<file path="src/rtl/apb_master.sv">
// ---------------------------------------------------------------------------
// apb_master
//
// Purpose:
//   APB3 requester. It turns a single-beat command from the local bus into one
//   APB transfer (SETUP, then ACCESS until pready) and reports completion with a
//   one-cycle response strobe. A bounded wait in ACCESS aborts the transfer if
//   a slave never asserts pready.
//
// Parameters:
//   ADDR_W   address width
//   DATA_W   data width
//   TIMEOUT  max ACCESS cycles without pready before abort (0 = never abort)
//
// Ports:
//   pclk, preset_n             clock (rising edge), async active-low reset
//   cmd_valid/cmd_ready        command handshake
//   cmd_write/addr/wdata       command fields (sampled on accept only)
//   rsp_valid                  one-cycle completion pulse
//   rsp_rdata                  read data (0 for writes, errors, timeouts),
//                              held until the next completion
//   rsp_err, rsp_timeout       error / timeout flags, valid with rsp_valid
//   paddr/pwrite/pwdata        APB request fields
//   psel/penable               APB phase control
//   prdata/pready/pslverr      APB completion inputs
//
// All outputs come straight from registers.
// ---------------------------------------------------------------------------
module apb_master #(
    parameter int ADDR_W  = 32,
    parameter int DATA_W  = 32,
    parameter int TIMEOUT = 16
) (
    input  logic              pclk,
    input  logic              preset_n,

    input  logic              cmd_valid,
    output logic              cmd_ready,
    input  logic              cmd_write,
    input  logic [ADDR_W-1:0] cmd_addr,
    input  logic [DATA_W-1:0] cmd_wdata,

    output logic              rsp_valid,
    output logic [DATA_W-1:0] rsp_rdata,
    output logic              rsp_err,
    output logic              rsp_timeout,

    output logic [ADDR_W-1:0] paddr,
    output logic              pwrite,
    output logic [DATA_W-1:0] pwdata,
    output logic              psel,
    output logic              penable,
    input  logic [DATA_W-1:0] prdata,
    input  logic              pready,
    input  logic              pslverr
);

    typedef enum logic [1:0] {
        IDLE   = 2'd0,
        SETUP  = 2'd1,
        ACCESS = 2'd2
    } state_e;

    // Wait counter: wide enough to hold TIMEOUT, never narrower than one bit.
    localparam int CNT_W = (TIMEOUT == 0) ? 1 : $clog2(TIMEOUT + 1);
    localparam logic [CNT_W-1:0] CNT_LAST = CNT_W'((TIMEOUT == 0) ? 0 : TIMEOUT - 1);

    state_e              state_q;
    logic [CNT_W-1:0]    cnt_q;
    logic [CNT_W-1:0]    cnt_d;
    logic                timeout_hit;

    logic                cmd_ready_q;
    logic                rsp_valid_q;
    logic [DATA_W-1:0]   rsp_rdata_q;
    logic                rsp_err_q;
    logic                rsp_timeout_q;
    logic [ADDR_W-1:0]   paddr_q;
    logic                pwrite_q;
    logic [DATA_W-1:0]   pwdata_q;
    logic                psel_q;
    logic                penable_q;

    // Saturating increment: a stuck slave with the timeout disabled must not
    // wrap the counter back to zero.
    // NOTE: every variable assigned in always_comb gets a default first so no
    // path can leave it unassigned and infer a latch.
    always_comb begin
        cnt_d = cnt_q;
        if (cnt_q != '1) begin
            cnt_d = cnt_q + 1'b1;
        end
    end

    // The abort fires on the edge that closes the TIMEOUT-th ACCESS cycle.
    assign timeout_hit = (TIMEOUT != 0) && (cnt_q == CNT_LAST);

    // NOTE: sequential state uses non-blocking assignments only, so every
    // register samples the pre-edge values of the others.
    always_ff @(posedge pclk or negedge preset_n) begin
        if (!preset_n) begin
            state_q       <= IDLE;
            cnt_q         <= '0;
            cmd_ready_q   <= 1'b0;
            rsp_valid_q   <= 1'b0;
            rsp_rdata_q   <= '0;
            rsp_err_q     <= 1'b0;
            rsp_timeout_q <= 1'b0;
            paddr_q       <= '0;
            pwrite_q      <= 1'b0;
            pwdata_q      <= '0;
            psel_q        <= 1'b0;
            penable_q     <= 1'b0;
        end else begin
            // Response flags are single-cycle pulses.
            rsp_valid_q   <= 1'b0;
            rsp_err_q     <= 1'b0;
            rsp_timeout_q <= 1'b0;

            case (state_q)
                IDLE: begin
                    cmd_ready_q <= 1'b1;
                    if (cmd_valid && cmd_ready_q) begin
                        paddr_q     <= cmd_addr;
                        pwrite_q    <= cmd_write;
                        pwdata_q    <= cmd_wdata;
                        psel_q      <= 1'b1;
                        penable_q   <= 1'b0;
                        cmd_ready_q <= 1'b0;
                        state_q     <= SETUP;
                    end
                end

                SETUP: begin
                    penable_q <= 1'b1;
                    cnt_q     <= '0;
                    state_q   <= ACCESS;
                end

                ACCESS: begin
                    if (pready) begin
                        // A ready slave wins over a timeout on the same edge.
                        psel_q      <= 1'b0;
                        penable_q   <= 1'b0;
                        rsp_valid_q <= 1'b1;
                        rsp_err_q   <= pslverr;
                        rsp_rdata_q <= (!pwrite_q && !pslverr) ? prdata : '0;
                        cmd_ready_q <= 1'b1;
                        state_q     <= IDLE;
                    end else if (timeout_hit) begin
                        psel_q        <= 1'b0;
                        penable_q     <= 1'b0;
                        rsp_valid_q   <= 1'b1;
                        rsp_err_q     <= 1'b1;
                        rsp_timeout_q <= 1'b1;
                        rsp_rdata_q   <= '0;
                        cmd_ready_q   <= 1'b1;
                        state_q       <= IDLE;
                    end else begin
                        cnt_q <= cnt_d;
                    end
                end

                default: begin
                    psel_q    <= 1'b0;
                    penable_q <= 1'b0;
                    state_q   <= IDLE;
                end
            endcase
        end
    end

    assign cmd_ready   = cmd_ready_q;
    assign rsp_valid   = rsp_valid_q;
    assign rsp_rdata   = rsp_rdata_q;
    assign rsp_err     = rsp_err_q;
    assign rsp_timeout = rsp_timeout_q;
    assign paddr       = paddr_q;
    assign pwrite      = pwrite_q;
    assign pwdata      = pwdata_q;
    assign psel        = psel_q;
    assign penable     = penable_q;

endmodule

</file>
<file path="config.mk">
export PLATFORM = ihp-sg13g2
export DESIGN_NAME = apb_master
export DESIGN_NICKNAME = d
export VERILOG_FILES = /design/src/rtl/apb_master.sv
export SDC_FILE = /design/constraint.sdc
export NUM_CORES = 1
export LEC_CHECK = 0
export ABC_AREA = 1
export BUFFER_PORTS_ARGS = -buffer_cell sg13g2_buf_2
export CORE_ASPECT_RATIO = 0.5
export CORE_MARGIN = 20
export CORE_UTILIZATION = 48
export DETAILED_ROUTE_END_ITERATION = 12
export GPL_ROUTABILITY_DRIVEN = 1
export PLACE_DENSITY = 0.78
export SETUP_SLACK_MARGIN = 0.15
export SLEW_MARGIN = 30
export SYNTH_ARGS = -nofsm -noshare
export SYNTH_HDL_FRONTEND = slang
export SYNTH_SLANG_ARGS = --single-unit
</file>
<file path="constraint.sdc">
create_clock -name pclk -period 1.3 [get_ports pclk]
set_clock_uncertainty 0.2 [all_clocks]
set_input_delay 0.13 -clock pclk [delete_from_list [all_inputs] [get_ports pclk]]
set_output_delay 0.13 -clock pclk [all_outputs]
set_load 0.05 [all_outputs]
</file>
Word-level counts from Yosys, hierarchy flattened
Cells that the tools add are included.
{"block": "classes", "n_addsub": 1, "multipliers": 0, "div_mod_pow": 0, "n_lt_le_gt_ge": 0, "eq_ne": 9, "n_shift": 0, "muxes": 28, "bitwise_logic": 1, "n_reduce_logical": 14}
{"op": "$mux 32", "count": 3}
{"op": "$mux 5", "count": 3}
{"op": "$mux 1", "count": 14}
{"op": "$pmux 5 s2", "count": 1}
{"op": "$ne 2x2->1 const B", "count": 4}
{"op": "$reduce_and 2->1", "count": 4}
{"op": "$mux 2", "count": 3}
{"op": "$pmux 1 s3", "count": 2}
{"op": "$pmux 2 s3", "count": 1}
{"op": "$reduce_bool 2->1", "count": 3}
{"op": "$add 5x1->5 const B", "count": 1}
{"op": "$eq 5x4->1 const B", "count": 1}
{"op": "$ne 5x5->1 const B", "count": 1}
{"op": "$reduce_and 4->1", "count": 1}
{"op": "$ne 3x3->1 const B", "count": 1}
{"op": "$reduce_and 3->1", "count": 1}
{"op": "$eq 2x1->1 const B", "count": 1}
{"op": "$eq 2x2->1 const B", "count": 1}
{"op": "$logic_and 1x1->1", "count": 2}
{"op": "$logic_not 1->1", "count": 2}
{"op": "$logic_not 2->1", "count": 1}
{"op": "$pmux 1 s2", "count": 1}
{"op": "$not 1->1", "count": 1}
{"block": "totals", "ff_bits": 110, "latchBits": 0, "ramBits": 0, "rom_bits": 0, "input_bits": 102, "out_inout_bits": 103, "elab_cells": 65, "n_memories": 0}

Depth between registers and ports, before layout
Gate-level depths: netlist (run 1).
{"block": "logic_depth", "depth_word": 5, "ltp_mapped": 9, "depth_no_buf": 8}

Worst setup path before layout (run 1)
Ideal clock, no wire load.
{"block": "synth_path", "kind": "flip-flop to flip-flop", "startpoint": "register, netlist name penable", "endpoint": "register paddr_q[10], in the netlist paddr[10]", "setup_ns": 0.123, "arrival_time_ns": 0.969, "required_ns": 0.977, "slack_ns": 0.007, "stages_incl_launch_ff": 7, "n_path_buf": 3, "period_less_slack_ns": 1.293, "cell_sequence": "dfrbpq_1 > nor2_1 > nor2b_1 > buf_2 > buf_8 > buf_4 > mux2_1"}
{"item": "end signal, assigned", "line_no": "124", "text": "paddr_q <= cmd_addr;"}
{"item": "end, declared", "line_no": "78", "text": "logic [ADDR_W-1:0] paddr_q;"}

Final worst setup path (run 1)
{"block": "layout_path", "startpoint": "register cnt_q[1]", "endpoint": "register rsp_rdata_q[1], in the netlist rsp_rdata[1]"}
{"block": "layout_via", "elab_chain_cells": 3}
{"item": "start, declared", "line_no": "69", "text": "logic [CNT_W-1:0] cnt_q;"}
{"item": "start signal, assigned", "line_no": "160", "text": "cnt_q <= cnt_d;"}
{"item": "$eq 5x4->1", "line_no": "96", "text": "assign timeout_hit = (TIMEOUT != 0) && (cnt_q == CNT_LAST);"}
{"item": "$reduce_bool 2->1 (no source line)"}
{"item": "$reduce_and 2->1 (no source line)"}
{"item": "end signal, assigned", "line_no": "147", "text": "rsp_rdata_q <= (!pwrite_q && !pslverr) ? prdata : '0;"}
{"item": "end, declared", "line_no": "75", "text": "logic [DATA_W-1:0] rsp_rdata_q;"}
No other way between the ends.
A chain may end at the register's enable or synchronous reset.

==> results of run 1 <==
## worst paths after layout
| check | end | slack [ns] | cells after the start |
|---|---|---|---|
| max in group asynchronous | rsp_rdata[6] | 0.18 | 4 |
| worst min register to register | cnt_q[4] | 0.08 | 2 |
| worst max register to register | rsp_rdata[1] | 0.07 | 8 |
| worst max-delay path | rsp_rdata[1] | 0.07 | 8 |
| min in group asynchronous | paddr[26] | 0.03 | 3 |
| worst min-delay path | psel | 0.008 | 6 |
## power by group
group / switching, mW / internal, mW / total (mW)
logic: 3.70 / 2.29 / 5.99
registers: 0.566 / 6.57 / 7.14
clock network: 0.977 / 1.94 / 2.92
## cell type report
cell class              count  area (µm²)  share of cell area
clock buffers              28         829              0.0639
clock inverters             3        16.3             0.00126
inverters                   8        43.5             0.00336
multi-input cells         198        2300               0.177
flip-flops and latches    109        5350               0.412
repair buffers            375        4440               0.342
## Yosys cell counts
library cell and number:
sg13g2_buf_1 5, sg13g2_buf_8 1, sg13g2_nor2b_1 4, sg13g2_nand2b_1 2
sg13g2_nand3b_1 1, sg13g2_inv_1 8, sg13g2_mux2_1 65, sg13g2_nor2_1 8
sg13g2_buf_2 5, sg13g2_nand2_2 2, sg13g2_nand3_1 2, sg13g2_a21oi_1 4
sg13g2_o21ai_1 33, sg13g2_nor2b_2 1, sg13g2_dfrbpq_1 109, sg13g2_buf_4 7
sg13g2_nand2_1 76
## metal layers
| layer | wire length, µm | vias up | GRT usage | part of all wire |
|---|---|---|---|---|
| Metal5 | 0 | - | 0 | 0 |
| Metal4 | 708 | 0 | 0.00107 | 0.030 |
| Metal3 | 8000 | 121 | 0.127 | 0.34 |
| Metal2 | 14600 | 1972 | 0.305 | 0.63 |
| Metal1 | - | 1972 | - | - |
## logic make-up after synthesis
group / count (synthesis)
mux: 65
flops: 109
buf+inv: 26
compound gates: 37
simple gates: 96
## worst max-delay path: cells and delay by family (launching register included)
kind | cells | cell delay (ns)
AND/OR/NAND/NOR | 5 | 0.37
buffers and inverters | 2 | 0.20
flip-flops | 1 | 0.19
AO/OA/AOI/OAI | 1 | 0.12
## registers in the layout (all words and copies together) (netlist names)
name and flops:
cmd_ready 1, cnt_q 5, paddr 32, penable 1
psel 1, pwdata 32, pwrite 1, rsp_err 1
rsp_rdata 32, rsp_timeout 1, rsp_valid 1, state_q 1
## repair_timing
action	4_1_cts	5_1_grt
hold buffers	103	0
resized for setup	35	35
hold endpoints to repair	107	0
pin swaps	4	24
endpoints found under the setup margin	91	86
setup buffers	4	9
## stage by stage
step	cell area (µm²)	worst slack, ns	utilization	setup TNS (ns)
floorplan	7860	0.145	-	0
global placement	9940	0.0995	0.634	0
detailed placement	9960	-0.0456	0.634	-0.362
CTS	12700	0.132	0.809	0
global route	13000	0.0207	0.827	0
finish	13000	0.0711	0.827	0
==> impl_summary.md, run 1 <==
Synth
The basic-gate share of the synthesized area counting and, or, nand and nor cells is 0.0931. For this run, the number of Yosys warnings is 1. After synthesis, the cell types taking the most area are sg13g2_dfrbpq_1, sg13g2_mux2_1, sg13g2_nand2_1, sg13g2_o21ai_1, sg13g2_buf_4. The fraction of post-synthesis cell area in the top cell type by area is 0.682. The cell taking the most area after synthesis is sg13g2_dfrbpq_1. The combinational family with the most area after synthesis is multiplexers. The synthesized-area fraction occupied by ao, oa, aoi and oai cells is 0.0428. In this run the mean area of a mapped cell was 23.5 µm². Of the total synthesized cell area, the portion taken by XOR and XNOR cells is 0. In the synthesized netlist, the number of instances is 333. After synthesis the netlist holds a flip-flop and latch count of 109. For this run, the register share of the synthesized area comes to 0.682. The netlist area before placement is 7830 µm². After synthesis, the share of cell area in mux cells is 0.151. When the netlist entered floorplanning its net count stood at 435. The number of distinct library cells after synthesis is 17.

Routing
The first-pass detailed-route iteration total is 4. The number of vias in the routed layout is 4065. The number of routed nets with antenna violations is 0. In the routed layout, each cell is associated on average with a via count of 5.64. The average wire length per cell after detail routing is 32.4 µm.

The total length of routed wires is 23300 µm. After the first detailed-routing iteration, the DRC count stood at 325. After detailed routing, the number of remaining DRC violations is 0.

Placed design
Routability-driven placement finished with a final weighted congestion of 0.543. Input and output buffers added on the ports amount to 204. Including well taps, the total number of placed cells is 574. The half-perimeter wire length of the detailed placement result is 14700 µm.

Clock tree
The clock latency on the worst-skew pair is 0.29 ns. TritonCTS created 17 clock buffers. The number of clock sinks is 109. After clock tree synthesis, the clock-pin slew on the worst setup and hold paths is 0.03 ns.

The maximum count of clock buffers along a single path is 2. TritonCTS built the clock tree. The number of H-tree branching levels is 4. The cell sitting at the root of the clock tree is a sg13g2_buf_8.

Floorplan
The overall die area is 28800 µm². The number of cell rows is 23. The effective utilization at floorplan is 0.499. The die span in y is 130 µm. The total core area is 15700 µm². Across the placement rows, the number of tap cells is 0. The number of top-level design ports is 205. The horizontal die dimension is 221 µm.

Critical path
The type of element launching the critical path is a register. The beginning of the worst register-to-register path is cnt_q[1]. The data arrival at the endpoint of the critical path is 1.18 ns.

The type of destination of the critical path is a register. STA puts the critical path data required time at 1.25 ns. On the worst path, the slowest cell contributes a delay of 0.19 ns. Traced cell by cell, the critical path runs through nand2_2 > nor2b_2 > nand3_1 > nand2b_1 > nand2_2 > buf_8 > buf_8 > o21ai_1.

The launch point of the critical path is cnt_q[1]. The worst setup path is of the register to register kind. Among all stages on the critical path, the largest delay is contributed by sg13g2_dfrbpq_2.

The peak fanout along the critical path is 8.

Timing
The total of endpoints with negative setup slack in the final report is 0. The worst hold-check slack is 0.00843 ns. The worst path in the final design needs a cycle of 1.23 ns, including I/O delays and setup. The number of max-slew violations in the final report is 0. Setup repair after global routing could not meet its margin everywhere. Static timing analysis puts the maximum clock frequency at 814 MHz. At the pin with the least slew margin, the transition time is 0.262 ns. The number of max-fanout violations in the final report came to 1. The number of hold violations in the final report is 0. The final period utilization is 0.945. The worst max-slew margin expressed relative to the limit is 0.896.

Global route
The number of antenna violations at the first check in global routing came to 0. The maximum number of pins on one net before global-route repair is 17. In the global route stage, overall resource usage came out at 0.103. The number of global-route vias before repair is 4108.

After global routing the overflow that remains totals 0. The first-pass GRT wire length is 33000 µm.

Pwr
The analysis attributes to cell leakage a power of 334 nW. Dividing total power by cell area gives a power density of 1240 nW/µm². The overall power after layout is 16.0 mW. The worst-case IR drop observed on VDD is 9.45 mV.

Cells and area
The top cell types in the final layout, fill and taps aside, are sg13g2_buf_2, sg13g2_dfrbpq_1, sg13g2_dlygate4sd3_1. The net total in the final layout is 811. Leaving out fill and tap cells, the most frequent cell in the layout is sg13g2_buf_2.

The fraction of final layout cells sized beyond drive strength 1 is 0.393. For this run, the number of standard cells in the final layout without fillers is 721. The count of fill cells added during filler insertion is 439. The area overhead of the layout relative to synthesis is 65.6%. The number of antenna diodes in the final layout is 0.

Run status
The final reports fail on fanout limit. The flow ran to the end, but the final reports show violations.

Worst hold path
The worst hold path begins at cmd_valid. The class of the most critical hold timing path is primary input to register.

Flow run
The tool flagged a number of max-cap violations equal to 0.
(Power assumes the default switching activity.)
==> run 2, diff against run 1 <==
- ABC_AREA: 1 -> unset
- CORE_MARGIN: 20 -> 25
- CORE_UTILIZATION: 48 -> 49
- PLACE_DENSITY: 0.78 -> 0.79
==> impl_summary.md, run 2 <==
Flow run
The max-capacitance violation count came to 0 (unchanged).

Critical path
STA classifies the critical path endpoint as a register. The type of element launching the critical path is a register. The required time of the critical path is 1.28 ns (+0.03 ns).

The worst setup path is of the register to register kind. The critical path goes through nand3b_1 > nor2_2 > buf_8 > buf_1 > mux2_1. The cell type of the slowest stage on the worst timing path is sg13g2_mux2_1. The peak fanout along the critical path was 7 (-1). The maximum single-stage delay on the critical path is 0.19 ns (about the same). The data arrival at the endpoint of the critical path came to 1.25 ns (+0.07 ns).

Timing
The final period utilization was 0.977 (+0.0321). The fmax is 787 MHz (-3.3%). The worst max-slew margin expressed relative to the limit is 0.892 (-0.00392).

Setup repair after global routing could not meet its margin everywhere. The total negative slack was 0 ns (unchanged). The number of max-slew violations in the final report is 0 (unchanged).

The post-layout minimum cycle time was 1.27 ns (+0.0417 ns). The slew of the pin with the lowest slew margin was 0.271 ns (+0.00983 ns). The number of max-fanout violations in the final report came to 1 (unchanged). The total of endpoints with negative setup slack in the final report came to 0 (unchanged). The number of hold violations in the final report came to 0 (unchanged). The worst setup margin is 0.0294 ns (-0.0417 ns).

Global route
The maximum number of pins on one net before global-route repair is 17 (unchanged). The global-route congestion overflow total was 0 (unchanged). The first-pass GRT wire length was 37700 µm (+14%). The total track usage is 0.104 (+0.000910). The number of antenna violations at the first check in global routing is 0 (unchanged). The number of global-route vias before repair was 4567 (+11%).

Clock tree
The number of clock sinks is 109 (unchanged). The clock latency on the worst-skew pair is 0.30 ns (about the same). The number of H-tree branching levels was 4 (unchanged).

The clock-pin transition on the worst setup and hold timing paths came to 0.03 ns (about the same). The TritonCTS clock tree is done. The cell chosen for the clock root is sg13g2_buf_8. The number of buffers created by CTS is 17 (unchanged). The maximum count of clock buffers along a single path is 2 (unchanged).

Floorplan
The number of cell rows is 23 (unchanged). The horizontal die dimension is 232 µm (+5.0%). The total core area is 15700 µm² (+0.27%).

The number of top-level design ports came to 205 (unchanged). The overall die area came to 32600 µm² (+13%). The die span in y is 141 µm (+8.0%). The effective utilization at floorplan was 0.514 (+0.0145). The count of inserted tapcells came to 0 (unchanged).

Synth
The gate count of the mapped netlist is 342 (+2.7%). The netlist area before placement is 8080 µm² (+3.2%). The basic-gate share of the synthesized area counting and, or, nand and nor cells is 0.107 (+0.0140). Among all flip-flop cells after synthesis, the most frequent one is sg13g2_dfrbpq_1.

The total nets after synthesis came to 444 (+2.1%). The count of warnings emitted by yosys was 1 (unchanged). After synthesis, the most frequently instantiated cells are sg13g2_dfrbpq_1, sg13g2_mux2_1, sg13g2_nand2_1, sg13g2_o21ai_1, sg13g2_nand4_1.

The biggest area contributor in the post-synthesis netlist is sg13g2_dfrbpq_1. The most repeated cell in the gate-level netlist after synthesis is sg13g2_dfrbpq_1. The flop and latch count out of synthesis is 109 (unchanged). The fraction of post-synthesis cell area in the top cell type by area was 0.661 (-0.0210). The part of the Yosys area used for sequential elements was 0.661 (-0.0210). The mean post-synth cell area is 23.6 µm² (+0.46%). By area, the combinational part of the netlist is dominated by multiplexers. The number of distinct library cells after synthesis came to 23 (+6). After synthesis, the cell types taking the most area are sg13g2_dfrbpq_1, sg13g2_mux2_1, sg13g2_nand4_1, sg13g2_o21ai_1, sg13g2_nand2_1. The share of synthesized area spent on multiplexers was 0.146 (-0.00463). The synthesized-area fraction occupied by ao, oa, aoi and oai cells is 0.0496 (+0.00676). The parity-gate share of the synthesized area counting xor and xnor cells is 0 (unchanged).

Routing
The detailed-route DRC error count is 0 (unchanged). The first-pass detailed-route iteration total came to 5 (+1). The total length of routed wires is 29000 µm (+24%). The number of violations reported at the end of detailed-routing iteration 0 is 716 (+120%). The average wire length per cell after detail routing came to 39.3 µm (+21%). The number of routed nets with antenna violations is 0 (unchanged). The per-cell via count in the routed design is 6.49 (+15%). The number of vias in the routed layout is 4791 (+18%).

Pwr
The reported leakage power is 315 nW (-5.7%). The clock share of power was 0.182 (about the same). The overall power after layout is 16.5 mW (+2.9%). The sequential cell fraction of total power is 0.432 (-0.013).

The switching part of the total power is 0.339 (+0.0124). The power density of the placed cells is 1240 nW/µm² (about the same). The fraction of power consumed by combinational cells was 0.386 (+0.013). The switching power summed over all nets is 5.60 mW (+6.8%).

The design internal power came to 10.9 mW (+1.0%). The worst IR drop on VDD is 26.1 mV (+180%).

Cells and area
The count of fill cells added during filler insertion is 437 (-0.46%). The number of antenna cells inserted was 0 (unchanged). The fraction of final layout cells sized beyond drive strength 1 is 0.377 (-0.0158). The area occupied by registers came to 5350 µm² (about the same).

Leaving out fill and tap cells, the most frequent cells in the layout are sg13g2_buf_2, sg13g2_dfrbpq_1, sg13g2_dlygate4sd3_1. The net total in the final layout is 828 (+2.1%). The share of the core filled with cells in the final layout came to 0.849 (+0.0219). The library cell used most frequently in the layout, excluding fill and tap cells, is sg13g2_buf_2. The area growth from synthesis to layout is 65.2%. The multi-input combinational cell area is 2470 µm² (+7.4%).

Run status
The checks that failed: fanout limit. The run finished, with violations left.

Placed design
The count of buffers from port buffering is 204 (unchanged). The half-perimeter wire length of the detailed placement result is 16700 µm (+14%). The post-place setup slack is 0.0228 ns (+0.0684 ns). The final weighted congestion of routability-driven global placement is 0.547 (+0.83%).

Worst hold path
The class of the most critical hold timing path is primary input to register.
[run 2: changes by cell type after synthesis, sizes merged, moves of 2 or more]
cell	delta
nand4	+33
and2	+2
inv	-3
nor3	+2
o21ai	+3
nor2	-3
nand2	-40
buf	+8
and4	+3
[run 2: power groups by stage]
stage               Clock, mW  Combinational [mW]  Sequential (mW)
floorplan                   0                1.45             9.28
global placement            0                5.47             7.04
detailed placement          0                5.53             7.08
CTS                      2.95                5.92             7.03
global route             3.14                6.64             7.23
finish                   3.01                6.37             7.14
[run 2: layout make-up]
class / instances / share of cell area
flip-flops and latches: 109 / 0.401
repair buffers: 391 / 0.349
multi-input cells: 202 / 0.185
clock buffers: 28 / 0.0621
inverters: 5 / 0.00204
clock inverters: 3 / 0.00122
[run 2: path summary, 6_finish.rpt]
| kind | start | endpoint | slack (ns) | depth (start not counted) |
|---|---|---|---|---|
| max | state_q[0] | paddr[23] | 0.03 | 5 |
| min | cmd_valid | state_q[0] | 0.006 | 4 |
| max reg2reg | state_q[0] | paddr[23] | 0.03 | 5 |
| min reg2reg | rsp_rdata[12] | rsp_rdata[12] | 0.10 | 2 |
| max in group asynchronous | preset_n | paddr[4] | 0.20 | 4 |
| min in group asynchronous | preset_n | pwdata[18] | 0.27 | 2 |
[run 2: per-stage QoR]
stage,cell area (µm²),hold slack (ns),std cells
floorplan,8150,0.0270,342
global placement,10300,0.0788,586
detailed placement,10300,0.0848,586
CTS,13000,-0.126,725
global route,13400,-0.00964,738
finish,13400,0.00554,738
[run 2: what timing repair did]
| item | 4_1_cts | 5_1_grt |
|---|---|---|
| pin swaps | 4 | 16 |
| hold buffers | 101 | 1 |
| setup endpoints to repair | 91 | 103 |
| hold endpoints to repair | 105 | 8 |
| setup buffers | 7 | 12 |
| gates resized for setup | 24 | 32 |
[run 2: cells by family (layout without fill, tap and decap cells)]
kind of cell | Yosys count | count (layout)
DFF | 109 | 109
AOI/OAI and AO/OA | 43 | 43
muxes | 65 | 65
buffers and inverters | 31 | 427
and+or+nand+nor | 94 | 94
[run 2: per-layer routing]
layer	track usage	vias up	wire, µm
Metal2	0.313	2338	16400
Metal4	0.00339	6	3060
Metal1	-	2092	-
Metal5	0	-	42
Metal3	0.124	355	9540
[run 2: worst max-delay path: cells and delay by family (launching register included)]
family	cells	cell delay (ns)
AND/OR/NAND/NOR	2	0.33
flip-flops	1	0.18
multiplexers	1	0.19
buffers and inverters	2	0.25
==> run 3, diff against run 2 <==
--- a/constraint.sdc
+++ b/constraint.sdc
@@ -4,2 +4,2 @@
 set_output_delay 0.13 -clock pclk [all_outputs]
-set_load 0.05 [all_outputs]
+set_load 0.01 [all_outputs]
==> impl_summary.md, run 3 (synthesis gave the netlist of run 2 again) <==
Critical path
The number of cell instances on the worst register-to-register path was 8 (+3). The cell repeated most along the worst path is sg13g2_buf_8. The worst register-to-register path begins at state_q[0]. Traced cell by cell, the critical path runs through buf_4 > buf_8 > buf_8 > nand3b_1 > buf_2 > buf_8 > nand2_2 > o21ai_1. STA classifies the critical path startpoint as a register. The type of destination of the critical path is a register. The data arrival at the endpoint of the critical path is 1.34 ns (+0.09 ns). The count of buffering cells on the critical path with inverters included is 5 (+3).

The cell type of the slowest stage on the worst timing path is sg13g2_dfrbpq_2. The endpoint of the lowest-slack register-to-register path is rsp_rdata[6]. The required time of the critical path is 1.24 ns (-0.04 ns). The launch point of the critical path is state_q[0]. The peak fanout along the critical path is 8 (+1). The kind of cell adding the most delay to the critical path is buffers and inverters. The maximum single-stage delay on the critical path came to 0.19 ns (about the same).

The worst setup path is of the register to register kind. The worst setup slack for register-to-register paths is -0.1 ns (-0.13 ns).

Floorplan
The horizontal die dimension is 232 µm (unchanged). The number of top-level design ports is 205 (unchanged). The total core area is 15700 µm² (unchanged). The effective utilization at floorplan came to 0.514 (unchanged). The count of inserted tapcells is 0 (unchanged). The overall die area is 32600 µm² (unchanged). The die span in y is 141 µm (unchanged). The number of cell rows is 23 (unchanged).

Timing
The number of max-slew violations in the final report was 0 (unchanged). The total of endpoints with negative setup slack in the final report is 14 (+14). The number of max-fanout violations in the final report is 1 (unchanged).

The worst hold-check slack is 0.0748 ns (+0.0693 ns). Setup repair after global routing could not meet its margin everywhere. The post-layout minimum cycle time was 1.40 ns (+0.127 ns). The worst max-slew margin expressed relative to the limit is 0.900 (+0.00821). The slew of the pin with the lowest slew margin came to 0.251 ns (-0.0206 ns). The worst setup margin is -0.0971 ns (-0.127 ns). The final period utilization was 1.07 (+0.0974). The number of hold violations in the final report is 0 (unchanged). The fmax is 716 MHz (-9.1%).

Cells and area
In the layout the commonest cells are sg13g2_buf_2, sg13g2_dfrbpq_1, sg13g2_dlygate4sd3_1. The commonest non-fill, non-tap cell in the layout is sg13g2_buf_2. The number of antenna cells inserted is 0 (unchanged). The multi-input combinational cell area is 2570 µm² (+4.4%).

The area occupied by registers is 5350 µm² (about the same). The net total in the final layout is 847 (+2.3%). The count of fill cells added during filler insertion is 351 (-20%).

The share of the core filled with cells in the final layout was 0.890 (+0.0415). The area overhead of the layout relative to synthesis is 73.2%. The fraction of final layout cells sized beyond drive strength 1 was 0.438 (+0.0616).

The number of standard cells in the final layout excluding fillers is 746 (+1.1%).

Flow run
The max-capacitance violation count is 0 (unchanged).

Global route
The number of antenna violations at the first check in global routing was 0 (unchanged). The first-pass GRT wire length is 38500 µm (+1.9%). The total track usage came to 0.107 (+0.00265).

The maximum number of pins on one net before global-route repair was 17 (unchanged). The number of global-route vias before repair is 4528 (-0.85%). The global-route congestion overflow total was 0 (unchanged).

Clock tree
The clock latency on the worst-skew pair is 0.30 ns (about the same). The maximum count of clock buffers along a single path is 2 (unchanged). The clock-pin transition on the worst setup and hold timing paths is 0.03 ns (about the same). The number of buffers created by CTS came to 17 (unchanged). The number of H-tree branching levels is 4 (unchanged). The TritonCTS clock tree is done. In this run the clock root is driven by a sg13g2_buf_8. The number of clock sinks is 109 (unchanged).

Routing
The number of violations reported at the end of detailed-routing iteration 0 is 546 (-24%). The per-cell via count in the routed design is 6.82 (+5.0%). The detailed-route DRC error count is 0 (unchanged). The number of vias in the routed layout is 5087 (+6.2%).

The total length of routed wires is 32100 µm (+11%). The average wire length per cell after detail routing is 43.0 µm (+9.4%). The first-pass detailed-route iteration total is 4 (-1). The number of routed nets with antenna violations is 0 (unchanged).

Worst hold path
The worst hold path begins at pready. The path with the worst hold slack has its endpoint at rsp_rdata[5]. The number of cells on the worst hold path is 5 (+1). The worst hold path belongs to the class primary input to register.

Pwr
The power density of the placed cells is 1080 nW/µm² (-12%). The reported leakage power is 302 nW (-4.2%). The worst IR drop on VDD is 17.1 mV (-34%).

The overall power after layout is 15.2 mW (-8.0%).

Run status
The final reports fail on fanout limit, setup timing. The run finished, with violations left.

Placed design
The half-perimeter wire length of the detailed placement result was 16800 µm (+0.21%). The count of buffers from port buffering is 204 (unchanged). The final weighted congestion of routability-driven global placement is 0.538 (-1.6%). The post-place setup slack is -0.0499 ns (-0.0726 ns). The count of placed standard cells including taps came to 590 (+0.68%).
==> run 3: worst register-to-register path, stage delays in order (launching register included) <==
cell and delay, ns:
sg13g2_dfrbpq_2 0.19, sg13g2_buf_4 0.09, sg13g2_buf_8 0.07, sg13g2_buf_8 0.07
sg13g2_nand3b_1 0.12, sg13g2_buf_2 0.14, sg13g2_buf_8 0.10, sg13g2_nand2_2 0.08
sg13g2_o21ai_1 0.18
==> run 3: worst max path at each step <==
| stage | endpoint | cells past startpoint |
|---|---|---|
| 2_1_floorplan | rsp_rdata[10] | 6 |
| 3_3_place_gp | pwdata[5] | 4 |
| 3_5_place_dp | paddr[31] | 5 |
| 4_1_cts | pwdata[11] | 6 |
| 5_1_grt | rsp_rdata[6] | 8 |
| 6_report | rsp_rdata[6] | 8 |
==> run 3: metal layers <==
metal,routed length (µm),track usage,vias up
Metal1,-,-,2121
Metal2,17900,0.329,2524
Metal3,10400,0.119,426
Metal4,3680,0.00556,16
Metal5,89,0,-
==> run 3: where the power goes <==
part	switching [mW]	internal [mW]	total [mW]
combinational	2.21	2.93	5.14
clock	1.01	1.85	2.87
sequential	0.655	6.54	7.19
==> run 3: timing repair <==
action	CTS	global route
setup endpoints to repair	86	104
hold endpoints to repair	111	0
resized for setup	43	81
hold buffers	100	0
setup buffers	16	20
gates cloned	0	0
pin swaps	2	34
==> run 3: layout make-up <==
cell class	count	area share
multi-input combinational	202	0.184
inverter	5	0.00194
clock buffer	17	0.0535
sequential	109	0.382
timing repair buffer	410	0.378
clock inverter	3	0.00117
==> run 3: stage by stage <==
| step | cell area, µm² | setup TNS, ns |
|---|---|---|
| 2_1_floorplan | 8080 | 0 |
| 3_3_place_gp | 10300 | 0 |
| 3_5_place_dp | 10400 | -0.364 |
| 4_1_cts | 13200 | 0 |
| 5_1_grt | 14000 | -1.99 |
| 6_report | 14000 | -0.524 |
